**src/rtl/systolic_row_skewer_pkg.sv**
```systemverilog
// Shared types and default geometry for the systolic front end.
// The row depth matches the 16-row depth of the blocking buffer slaves.
package systolic_pkg;

  typedef enum logic [1:0] {
    IDLE   = 2'd0,
    STREAM = 2'd1,
    DRAIN  = 2'd2
  } skewer_state_t;

  localparam int SA_ELEM_W  = 8;
  localparam int SA_N_LANES = 8;
  localparam int SA_N_ROWS  = 16;

endpackage

```
**src/rtl/systolic_row_skewer_if.sv**
```systemverilog
// Row stream in from the buffer and skewed lane data out to the array.
interface systolic_row_skewer_if
  import systolic_pkg::*;
#(
  parameter int ELEM_W  = SA_ELEM_W,
  parameter int N_LANES = SA_N_LANES
);
  logic                      row_valid;
  logic [ELEM_W*N_LANES-1:0] row_data;
  logic                      row_ready;
  logic [ELEM_W*N_LANES-1:0] sa_data;
  logic [N_LANES-1:0]        sa_lane_valid;

  modport master (output row_valid, row_data, input row_ready, sa_data, sa_lane_valid);
  modport slave  (input row_valid, row_data, output row_ready, sa_data, sa_lane_valid);
endinterface

```
**src/rtl/systolic_row_skewer_delay.sv**
```systemverilog
// Valid+data shift register of DEPTH stages with synchronous clear.
// Data is zeroed whenever its valid is low so no stale value ever reaches the output.
module skew_delay_line #(
  parameter int DEPTH = 1,
  parameter int W     = 8
) (
  input  logic         clk_i,
  input  logic         rst_n_i,
  input  logic         clr_i,
  input  logic         vld_i,
  input  logic [W-1:0] dat_i,
  output logic         vld_o,
  output logic [W-1:0] dat_o
);
  logic [DEPTH-1:0]        vld_q;
  logic [DEPTH-1:0][W-1:0] dat_q;

  always_ff @(posedge clk_i or negedge rst_n_i) begin
    if (!rst_n_i) begin
      vld_q <= '0;
      dat_q <= '0;
    end else if (clr_i) begin
      vld_q <= '0;
      dat_q <= '0;
    end else begin
      vld_q[0] <= vld_i;
      dat_q[0] <= vld_i ? dat_i : '0;
      for (int i = 1; i < DEPTH; i++) begin
        vld_q[i] <= vld_q[i-1];
        dat_q[i] <= dat_q[i-1];
      end
    end
  end

  assign vld_o = vld_q[DEPTH-1];
  assign dat_o = dat_q[DEPTH-1];
endmodule

```
**src/rtl/systolic_row_skewer.sv**
```systemverilog
// Skews each accepted row into a diagonal wavefront (lane k delayed k cycles),
// counts rows per tile, drains after the last row and pulses tile completion.
module systolic_row_skewer
  import systolic_pkg::*;
#(
  parameter int ELEM_W  = SA_ELEM_W,
  parameter int N_LANES = SA_N_LANES,
  parameter int N_ROWS  = SA_N_ROWS
) (
  input  logic                 clk_i,
  input  logic                 rst_n_i,
  input  logic                 flush_i,
  systolic_row_skewer_if.slave bus,
  output logic                 tile_done_o,
  output logic                 busy_o,
  output logic                 overflow_o
);
  localparam int RW = $clog2(N_ROWS + 1);
  localparam int DW = (N_LANES > 1) ? $clog2(N_LANES) : 1;

  skewer_state_t state_q, state_d;
  logic [RW-1:0] row_cnt_q, row_cnt_d;
  logic [DW-1:0] drain_cnt_q, drain_cnt_d;
  logic          ready, accept, last_row;
  logic [N_LANES-1:0] done_q;
  logic          overflow_q;

  assign ready    = (state_q != DRAIN);
  // flush wins over a concurrent row: the row is not taken into the pipeline
  assign accept   = bus.row_valid & ready & ~flush_i;
  assign last_row = accept && (row_cnt_q == RW'(N_ROWS - 1));

  always_comb begin
    state_d     = state_q;
    row_cnt_d   = row_cnt_q;
    drain_cnt_d = drain_cnt_q;
    if (flush_i) begin
      state_d     = IDLE;
      row_cnt_d   = '0;
      drain_cnt_d = '0;
    end else begin
      case (state_q)
        IDLE, STREAM: begin
          if (accept) begin
            if (last_row) begin
              row_cnt_d = '0;
              if (N_LANES > 1) begin
                state_d     = DRAIN;
                drain_cnt_d = DW'(N_LANES - 1);
              end else begin
                state_d = IDLE;
              end
            end else begin
              row_cnt_d = row_cnt_q + 1'b1;
              state_d   = STREAM;
            end
          end
        end
        DRAIN: begin
          drain_cnt_d = drain_cnt_q - 1'b1;
          if (drain_cnt_q == DW'(1)) state_d = IDLE;
        end
        default: state_d = IDLE;
      endcase
    end
  end

  always_ff @(posedge clk_i or negedge rst_n_i) begin
    if (!rst_n_i) begin
      state_q     <= IDLE;
      row_cnt_q   <= '0;
      drain_cnt_q <= '0;
      done_q      <= '0;
      overflow_q  <= 1'b0;
    end else begin
      state_q     <= state_d;
      row_cnt_q   <= row_cnt_d;
      drain_cnt_q <= drain_cnt_d;
      overflow_q  <= overflow_q | (bus.row_valid & ~ready);
      if (flush_i) begin
        done_q <= '0;
      end else begin
        // tile marker travels alongside the last lane so the pulse lines up with it
        done_q[0] <= last_row;
        for (int i = 1; i < N_LANES; i++) done_q[i] <= done_q[i-1];
      end
    end
  end

  logic [N_LANES-1:0]             lane_vld;
  logic [N_LANES-1:0][ELEM_W-1:0] lane_dat;

  for (genvar k = 0; k < N_LANES; k++) begin : g_lane
    skew_delay_line #(.DEPTH(k + 1), .W(ELEM_W)) u_dl (
      .clk_i  (clk_i),
      .rst_n_i(rst_n_i),
      .clr_i  (flush_i),
      .vld_i  (accept),
      .dat_i  (bus.row_data[k*ELEM_W +: ELEM_W]),
      .vld_o  (lane_vld[k]),
      .dat_o  (lane_dat[k])
    );
  end

  assign bus.row_ready     = ready;
  assign bus.sa_data       = lane_dat;
  assign bus.sa_lane_valid = lane_vld;
  assign tile_done_o       = done_q[N_LANES-1];
  assign busy_o            = (state_q != IDLE) | (|lane_vld);
  assign overflow_o        = overflow_q;
endmodule

```
**src/flat_wrapper.sv**
```systemverilog
// flat-port wrapper written by rule: the top's interface ports become plain ports
module systolic_row_skewer_flat import systolic_pkg::*;
#(
  parameter int ELEM_W  = SA_ELEM_W,
  parameter int N_LANES = SA_N_LANES,
  parameter int N_ROWS  = SA_N_ROWS
)
  (clk_i, rst_n_i, flush_i, tile_done_o, busy_o, overflow_o, bus_row_valid, bus_row_data, bus_row_ready, bus_sa_data, bus_sa_lane_valid);
  systolic_row_skewer_if #(.ELEM_W(ELEM_W), .N_LANES(N_LANES)) bus_i ();
  input  logic clk_i;
  input  logic rst_n_i;
  input  logic flush_i;
  output logic tile_done_o;
  output logic busy_o;
  output logic overflow_o;
  input wire logic [$bits(bus_i.row_valid)-1:0] bus_row_valid;
  input wire logic [$bits(bus_i.row_data)-1:0] bus_row_data;
  output wire logic [$bits(bus_i.row_ready)-1:0] bus_row_ready;
  output wire logic [$bits(bus_i.sa_data)-1:0] bus_sa_data;
  output wire logic [$bits(bus_i.sa_lane_valid)-1:0] bus_sa_lane_valid;
  assign bus_i.row_valid = bus_row_valid;
  assign bus_i.row_data = bus_row_data;
  assign bus_row_ready = bus_i.row_ready;
  assign bus_sa_data = bus_i.sa_data;
  assign bus_sa_lane_valid = bus_i.sa_lane_valid;
  systolic_row_skewer #(.ELEM_W(ELEM_W), .N_LANES(N_LANES), .N_ROWS(N_ROWS)) u_core (.clk_i(clk_i), .rst_n_i(rst_n_i), .flush_i(flush_i), .bus(bus_i), .tile_done_o(tile_done_o), .busy_o(busy_o), .overflow_o(overflow_o));
endmodule
```
**config.mk**
```make
export PLATFORM = asap7
export DESIGN_NAME = systolic_row_skewer_flat
export DESIGN_NICKNAME = d
export VERILOG_FILES = /design/src/rtl/systolic_row_skewer_pkg.sv /design/src/rtl/systolic_row_skewer_if.sv /design/src/rtl/systolic_row_skewer_delay.sv /design/src/rtl/systolic_row_skewer.sv /design/src/flat_wrapper.sv
export SDC_FILE = /design/constraint.sdc
export NUM_CORES = 1
export LEC_CHECK = 0
export ABC_AREA = 1
export BUFFER_PORTS_ARGS = -buffer_cell BUFx4_ASAP7_75t_R
export CORE_MARGIN = 1
export CORE_UTILIZATION = 30
export CORNER = WC
export DETAILED_ROUTE_END_ITERATION = 10
export PLACE_DENSITY_LB_ADDON = 0.08
export SYNTH_ARGS = -nofsm -noshare
export SYNTH_HDL_FRONTEND = slang
export SYNTH_SLANG_ARGS = --single-unit
```
**constraint.sdc**
```tcl
# times in ps, capacitances in fF
create_clock -name clk_i -period 350 [get_ports clk_i]
set_input_delay 52.5 -clock clk_i [delete_from_list [all_inputs] [get_ports clk_i]]
set_output_delay 52.5 -clock clk_i [all_outputs]
set_load 3 [all_outputs]
```
# Yosys cells after proc, flatten, opt, wreduce, memory -nomap -nowiden
# Cells that the tools add are included.
dict set report totals {
  wordCells 115
  latchBits 0
  register_bits 343
  ram_bits 0
  rom_bits 0
  inputBits 68
  mem_count 0
}
dict set report classes {
  addsub 2
  n_lt_le_gt_ge 0
  shifts 0
  n_bitwise 7
  reduce_logical 11
  multipliers 0
  n_div 0
  n_eq_ne 8
  muxes 38
}
# operator count
set op_table {}
lappend op_table {{$mux 8} 11}
lappend op_table {{$mux 64} 1}
lappend op_table {{$mux 56} 1}
lappend op_table {{$mux 48} 1}
lappend op_table {{$mux 40} 1}
lappend op_table {{$mux 32} 1}
lappend op_table {{$mux 5} 5}
lappend op_table {{$mux 24} 1}
lappend op_table {{$mux 16} 1}
lappend op_table {{$mux 3} 4}
lappend op_table {{$mux 2} 5}
lappend op_table {{$ne 3x2->1 const B} 3}
lappend op_table {{$reduce_or 8->1} 1}
lappend op_table {{$mux 7} 1}
lappend op_table {{$mux 6} 1}
lappend op_table {{$pmux 3 s2} 1}
lappend op_table {{$reduce_bool 2->1} 3}
lappend op_table {{$add 5x1->5 const B} 1}
lappend op_table {{$eq 5x4->1 const B} 1}
lappend op_table {{$mux 4} 1}
lappend op_table {{$pmux 2 s2} 1}
lappend op_table {{$reduce_and 2->1} 2}
lappend op_table {{$and 1x1->1} 3}
lappend op_table {{$eq 3x1->1 const B} 1}
lappend op_table {{12 further kinds} 14}

# Longest topological paths before layout
# Gate-level depths: netlist of the first run.
dict set report logic_depth {
  depth_word 8
  depth_mapped 7
  ltp_nobuf 6
}

# Modules after synthesis
# A second synthesis of the first run with hierarchy kept.
dict set report unflattened {
  cells_unflattened 986
  area_unflattened_um2 203.056
}
# mod n_inst area_per_inst_um2 cells_per_inst seq_area_each_um2
set by_module_without_submodules {}
lappend by_module_without_submodules {{skew_delay_line (u_core.g_lane[7].u_dl)} 1 38.739 179 27.294}
lappend by_module_without_submodules {{skew_delay_line (u_core.g_lane[6].u_dl)} 1 34.205 160 23.882}
lappend by_module_without_submodules {{skew_delay_line (u_core.g_lane[5].u_dl)} 1 32.003 141 20.470}
lappend by_module_without_submodules {{skew_delay_line (u_core.g_lane[4].u_dl)} 1 26.886 122 17.059}
lappend by_module_without_submodules {{skew_delay_line (u_core.g_lane[3].u_dl)} 1 21.768 103 13.647}
lappend by_module_without_submodules {{skew_delay_line (u_core.g_lane[2].u_dl)} 1 16.650 84 10.235}
lappend by_module_without_submodules {systolic_row_skewer 1 14.186 94 7.203}
lappend by_module_without_submodules {{skew_delay_line (u_core.g_lane[1].u_dl)} 1 11.533 65 6.823}
lappend by_module_without_submodules {{skew_delay_line (u_core.g_lane[0].u_dl)} 1 7.086 38 3.412}

# Worst setup path before layout of the first run
# Ideal clock, no wire load.
dict set report synth_timing {
  path_type {register -> register}
  startpoint {reg u_core.state_q[1]}
  endpoint {reg u_core.g_lane[3].u_dl.dat_q[0] in the netlist's numbering}
  synth_period_minus_slack_ps 314.5
  t_arrival_ps 280.0
  required_time_ps 315.5
  path_slack_ps 35.5
  path_buffers 3
  path_stages_with_launch 7
  path_cell_list {DFFASRHQNx1 BUFx6f INVx3 NAND2x2 BUFx6f BUFx6f AND3x4}
}
dict set report synth_via {
  elab_chain_cells 5
}
# item line_no
set synth_lines {}
lappend synth_lines {{start, declared} systolic_row_skewer.sv:21} ;# skewer_state_t state_q, state_d;
lappend synth_lines {{start signal, assigned} systolic_row_skewer.sv:76} ;# state_q <= state_d;
lappend synth_lines {{$ne 2x2->1} systolic_row_skewer.sv:28} ;# assign ready = (state_q != DRAIN);
lappend synth_lines {{net bus_row_ready} flat_wrapper.sv:18} ;# output wire logic [$bits(bus_i.row_ready)-1:0] bus_row_ready;
lappend synth_lines {{$and 1x1->1 (2 in a row)} systolic_row_skewer.sv:30} ;# assign accept = bus.row_valid & ready & ~flush_i;
lappend synth_lines {{$mux 8} systolic_row_skewer_delay.sv:27} ;# dat_q[0] <= vld_i ? dat_i : '0;
lappend synth_lines {{$mux 32} systolic_row_skewer_delay.sv:22} ;# end else if (clr_i) begin
lappend synth_lines {{end signal, assigned by index} systolic_row_skewer_delay.sv:30} ;# dat_q[i] <= dat_q[i-1];
lappend synth_lines {{end, declared} systolic_row_skewer_delay.sv:16} ;# logic [DEPTH-1:0][W-1:0] dat_q;
# The timed path passes the listed nets, and every way through them passes these cells.
# A chain may end at the register's enable or synchronous reset.

# Worst setup path after layout of the first run
dict set report layout_timing {
  startpoint {reg u_core.state_q[1]}
  endpoint {out busy_o}
}
dict set report layout_via {
  elab_chain_cells 2
}
# item line_no
set layout_lines {}
lappend layout_lines {{$reduce_bool 2->1} systolic_row_skewer.sv:109} ;# assign busy_o = (state_q != IDLE) | (|lane_vld);
lappend layout_lines {{$or 1x1->1} systolic_row_skewer.sv:109}
lappend layout_lines {{end, declared} flat_wrapper.sv:14} ;# output logic busy_o;
# Every way passes these cells.

==> flow_summary.ini, run 1 <==
[global_route]
grt_pass1_vias = 8367
grt_max_degree = 70
grt_pass1_wl_um = 4230
grt_overflow = 0
track_usage_pct = 5.02

[sta]
slew_headroom_pct = 20.3
grt_setup_unrepaired = true
max_slew.worst_pin.slew_ps = 255
fin_tns_setup_ps = -425
timing.final.crit_share_pct = 117
min_period_ps = 411
finalHoldViolations = 0
setup_viol = 22
finalMaxSlewViolations = 0
max_freq_mhz = 2430
fin_ws_ps = -60.7
skew_ps = 12.2

[worst_setup_path]
critPathMaxStageDelay_ps = 99
required_ps = 298
path_max_fanout = 2
critPathSlowestCell = DFFASRHQNx1
critPathBufInv = 2
path_class = register to output port
critPathTopFamily = flip-flops
crit_path_end_kind = output port
start_kind = register
timing.critical_path.arrival_ps = 358
crit_chain = BUFx3 > AND4x1 > NAND2x1 > BUFx6f

[cells_and_area]
final_nets = 1482
n_antenna_cell = 0
nFillCells = 2626
syn_to_final_growth_pct = 30.0
finalInstanceArea_um2 = 214
final_cell_mix = DFFASRHQNx1 (315), TIEHIx1 (315), NOR2x1 (243)
drive_above_1_share_pct = 29.1

[yosys]
synth.top_cell.area_share_pct = 72.6
synth_area_um2 = 165
syn_inst = 852
seq_area_frac_synth_pct = 72.6
synthTopCellsByArea = DFFASRHQNx1 (73%), NOR2x1 (13%), BUFx2 (3.3%)
syn_avg_cell_area_um2 = 0.193
ys_warn_count = 1
ys_types = 27
synth-seq-cells = 315
yosys.area.top_type = DFFASRHQNx1

[placement]
io_buffer_count = 143
place_area_um2 = 192
dp_hpwl_um = 1590
gp_congestion = 0.514

[floorplan]
die_w_um = 25.4
ios = 144
die_y_um = 25.4
die_area_um2 = 646
num_rows = 86
coreArea_um2 = 543
start_util_pct = 30.3

[drt]
post-route-drc-count = 0
drt_iter0_drc = 189
firstDrtPassIters = 4
ant_nets = 0
vias_per_cell = 5.32
wire_per_inst_um = 1.63
vias = 8500
wirelength_um = 2610

[clock_network]
clock_latency_ps = 126
cts_tree = done
root_buffer = BUFx8
numCtsBuffers = 19
htreeDepth = 1
clock-sinks = 315
clk_pin_slew_worst_paths_ps = 24
cts_buffer_depth = 3

[status]
outcome = complete, but fails checks
violations = setup timing

[pwr]
power_density_nw_per_um2 = 5770
p_leak_nw = 2020
vdd_drop_max_uv = 2550

[min_path]
hold_path_class = input port to register

[flow_run]
drv_cap = 0
-- stage by stage --
stage | hold WS (ps) | setup WS [ps] | util, % | power (mW) | instances
finish | 8.00 | -60.7 | 39.4 | 1.23 | 1598
global route | 0.191 | -78.3 | 39.4 | 1.29 | 1598
CTS | 0.114 | -69.0 | 38.9 | 1.25 | 1577
detailed placement | 65.4 | 13.5 | 35.4 | 0.626 | 1402
global placement | 65.9 | 13.6 | 35.4 | 0.626 | 1402
floorplan | 24.3 | 35.5 | - | 0.583 | 1166
-- Yosys cell counts, drive strengths merged --
cell       number
OAI21           3
OR3             1
NAND2          10
AND2            3
OR4             1
NOR2          244
AND3           69
DFFASRHQN     315
AOI21           5
XOR2            1
TIEHI           1
BUF           106
XNOR2           1
AND4            2
AO21            6
OAI22           1
INV            81
NAND3           1
OR2             1
-- metal layers --
layer	track usage (%)	up-vias	wire length, um	part of all wire, %
M1	-	3280	-	-
M2	10.9	4845	1000	38
M3	10.5	281	1310	50
M4	1.79	94	202	7.7
M5	1.43	0	96	3.7
M6	0	0	0	0
M7	0	-	0	0
-- layout make-up --
type                    instances  area, um^2  area share, %
tie cells                     315        13.8           6.44
well taps                     172        5.02           2.35
flip-flops and latches        315         119           55.8
multi-input cells             349        33.1           15.5
inverters                      81        3.69           1.72
clock inverters                 7       0.569          0.266
clock buffers                  26        6.63           3.10
repair buffers                333        31.7           14.8
-- path summary, 6_finish.rpt --
check / startpoint / endpoint / slack, ps / cells past startpoint
min reg2reg: u_core.g_lane[5].u_dl.dat_q[27] / u_core.g_lane[5].u_dl.dat_q[35] / 61 / 1
min in group asynchronous: rst_n_i / u_core.g_lane[5].u_dl.dat_q[35] / 17 / 4
max in group asynchronous: rst_n_i / u_core.g_lane[3].u_dl.dat_o[7] / 247 / 4
min: bus_row_valid / u_core.state_q[0] / 8 / 4
max: u_core.state_q[1] / busy_o / -61 / 4
max reg2reg: u_core.state_q[0] / u_core.g_lane[5].u_dl.dat_q[7] / -22 / 7
-- flip-flops by register name, summed over array words and instances (netlist names) --
name and cells:
u_core.g_lane.u_dl.dat_q 224, u_core.g_lane.u_dl.dat_o 64, u_core.done_q 8, u_core.g_lane.u_dl.vld_q 8, u_core.row_cnt_q 5, u_core.drain_cnt_q 3, u_core.state_q 2, u_core.overflow_o 1
-- what timing repair did --
item                       in CTS  in global routing
setup endpoints to repair       9                 28
hold endpoints to repair      144                  7
cloned                          1                  2
setup buffers                  15                 14
hold buffers                  126                  7
pin swaps                       2                 11
-- logic make-up (layout without fill, tap and decap cells) --
family          after synthesis  in the layout  synth area share (%)
flops                       315            315                  72.6
simple gates                332            332                  18.8
xor+xnor                      2              2                 0.195
compound gates               15             15                 0.975
buf+inv                     187            447                  7.38
other cells                   1            315                0.0266
-- report_power, final --
part	switching (mW)	internal (mW)
clock	0.283	0.315
sequential	0.00726	0.500
combinational	0.0745	0.0519
-- worst reg2reg max path, stage delays in order (launching register included) --
cell and delay (ps):
DFFASRHQNx1 111, NAND2x2 41, BUFx3 35, BUFx6f 24
BUFx12f 28, BUFx6f 28, BUFx12f 23, AND3x2 44
Power figures use the tool's default switching activity.
==> run 2, diff against run 1 <==
Settings changed: CELL_PAD_IN_SITES_DETAIL_PLACEMENT set to 1, CELL_PAD_IN_SITES_GLOBAL_PLACEMENT set to 2.
==> run 2 against run 1 <==
Against the previous run:
- the flow still finishes with violations (setup timing)
- worst hold slack improved by 0.84 ps
- final cell count barely moved
- clock skew increased by 0.61 ps
- wire length grew 6.0%
==> flow_summary.ini, run 2 (same netlist as run 1, synthesis figures left out) <==
[pwr]
power.total_mw = 1.28
vdd_drop_max_uv = 2960
pwr-share-comb_pct = 10.1
seq_power_share_pct = 39.8
internal_power_mw = 0.903
power_density_nw_per_um2 = 5980
p_leak_nw = 1990
switchingPower_mw = 0.373
power.share.switching_pct = 29.2
pwr-share-clk_pct = 50.1

[floorplan]
ios = 144
die_area_um2 = 646
start_util_pct = 30.3
coreArea_um2 = 543
die_w_um = 25.4
num_rows = 86
die_y_um = 25.4

[drt]
wl_m4_um = 203
wl_m3_um = 1400
vias_per_cell = 5.28
firstDrtPassIters = 4
ant_nets = 0
vias = 8435
wl_m2_um = 1060
top_layer = M5
drt_iter0_drc = 169
wire_per_inst_um = 1.73
post-route-drc-count = 0
wirelength_um = 2760

[status]
violations = setup timing
outcome = complete, but fails checks

[worst_setup_path]
r2r_end = u_core.drain_cnt_q[1]
critPathMaxStageDelay_ps = 93
path_class = register to output port
crit_chain = AND4x1 > AND3x1 > NAND2x1 > BUFx6f
timing.critical_path.arrival_ps = 365
r2r_cells = 9
critPathTopFamily = simple AND/OR/NAND/NOR gates
reg2reg_from = u_core.state_q[1]
critPathSlowestCell = DFFASRHQNx1
r2r_slack_ps = -11
critPathBufInv = 1
crit_cells = 4
startpoint = u_core.g_lane[6].u_dl.vld_q[5]
path_max_fanout = 2
worstSetupEndpoint = busy_o
required_ps = 298
crit_path_end_kind = output port
start_kind = register

[sta]
max_freq_mhz = 2390
min_period_ps = 418
fin_ws_ps = -67.7
setup_viol = 10
finalHoldViolations = 0
grt_setup_unrepaired = true
finalMaxSlewViolations = 0
timing.final.crit_share_pct = 119
slew_headroom_pct = 35.6
skew_ps = 12.9
max_slew.worst_pin.slew_ps = 206

[placement]
dp_cells = 1407
gp_congestion = 0.513
dp_hpwl_um = 1740
place_area_um2 = 193
io_buffer_count = 143

[clock_network]
root_buffer = BUFx8
clock_latency_ps = 129
numCtsBuffers = 20
clk_pin_slew_worst_paths_ps = 22
cts_buffer_depth = 3
clock-sinks = 315
htreeDepth = 1
cts_tree = done

[global_route]
grt_max_degree = 56
grt_overflow = 0
track_usage_pct = 5.35
grt_pass1_vias = 8590
grt_pass1_wl_um = 4480

[cells_and_area]
finalInstanceArea_um2 = 214
syn_to_final_growth_pct = 29.9
fin_cells = 1597
final_cell_mix = DFFASRHQNx1 (315), TIEHIx1 (315), NOR2x1 (243)
largest_reg_flops = 224
top_register = u_core.g_lane.u_dl.dat_q
final_nets = 1480
n_antenna_cell = 0
drive_above_1_share_pct = 29.1

[min_path]
hold_path_class = input port to register

[flow_run]
drv_cap = 0
==> run 2: cell count changes in the layout (fill, tap and decap cells not counted), moves of 2 or more <==
cell | before | now
BUFx5 | 6 | 4
BUFx12f | 9 | 5
BUFx2 | 155 | 160
BUFx4f | 2 | 6
INVx2 | 8 | 10
INVx1 | 72 | 70
BUFx3 | 17 | 12
BUFx16f | 16 | 18
==> run 2: worst min-delay path by stage <==
stage / from / endpoint / cells after the start
final: bus_row_data[38] / u_core.g_lane[4].u_dl.dat_q[6] / 3
after global routing: bus_row_data[38] / u_core.g_lane[4].u_dl.dat_q[6] / 3
after CTS: bus_row_data[31] / u_core.g_lane[3].u_dl.dat_q[7] / 3
after detailed placement: rst_n_i / u_core.row_cnt_q[4] / 1
after global placement: rst_n_i / u_core.row_cnt_q[4] / 1
after floorplan: rst_n_i / u_core.done_q[0] / 0
==> run 2: power by group through the flow <==
stage | clock [mW] | combinational, mW | sequential, mW
2_1_floorplan | 0 | 0.0642 | 0.519
3_3_place_gp | 0 | 0.108 | 0.519
3_5_place_dp | 0 | 0.108 | 0.520
4_1_cts | 0.658 | 0.130 | 0.508
5_1_grt | 0.684 | 0.140 | 0.508
6_report | 0.640 | 0.129 | 0.508
==> run 2: area by class of cell <==
type,count,area (um^2)
Timing Repair Buffer,330,30.8
Clock inverter,6,0.583
Clock buffer,29,7.38
Multi-Input combinational cell,349,33.0
Sequential cell,315,119
Tie cell,315,13.8
Inverter,81,3.72
Fill cell,3005,329
Tap cell,172,5.02
==> run 2: through the flow <==
stage / setup TNS (ps) / util [%] / hold WS [ps] / setup slack [ps]
floorplan: 0 / - / 24.3 / 35.5
global placement: 0 / 35.5 / 52.4 / 17.8
detailed placement: 0 / 35.5 / 52.6 / 16.9
CTS: -300 / 39.1 / 1.43 / -74.7
global route: -345 / 39.3 / 0.201 / -82.4
finish: -196 / 39.3 / 8.84 / -67.7
==> run 2: metal layers <==
layer	track usage (%)	vias to the layer above
M1	-	3277
M4	2.24	96
M6	0	0
M3	11.2	230
M2	11.4	4832
M7	0	-
M5	1.29	0
==> run 2: what timing repair did <==
item,4_1_cts,5_1_grt
gates cloned,1,1
setup buffers,15,7
setup endpoints to repair,10,37
pin swaps,3,3
hold buffers,132,2
endpoints found under the hold margin,212,2
==> run 2: tightest hold or removal path: cells and delay by family <==
family | cells | cell delay [ps]
buffers and inverters | 2 | 63
and+or+nand+nor | 1 | 41
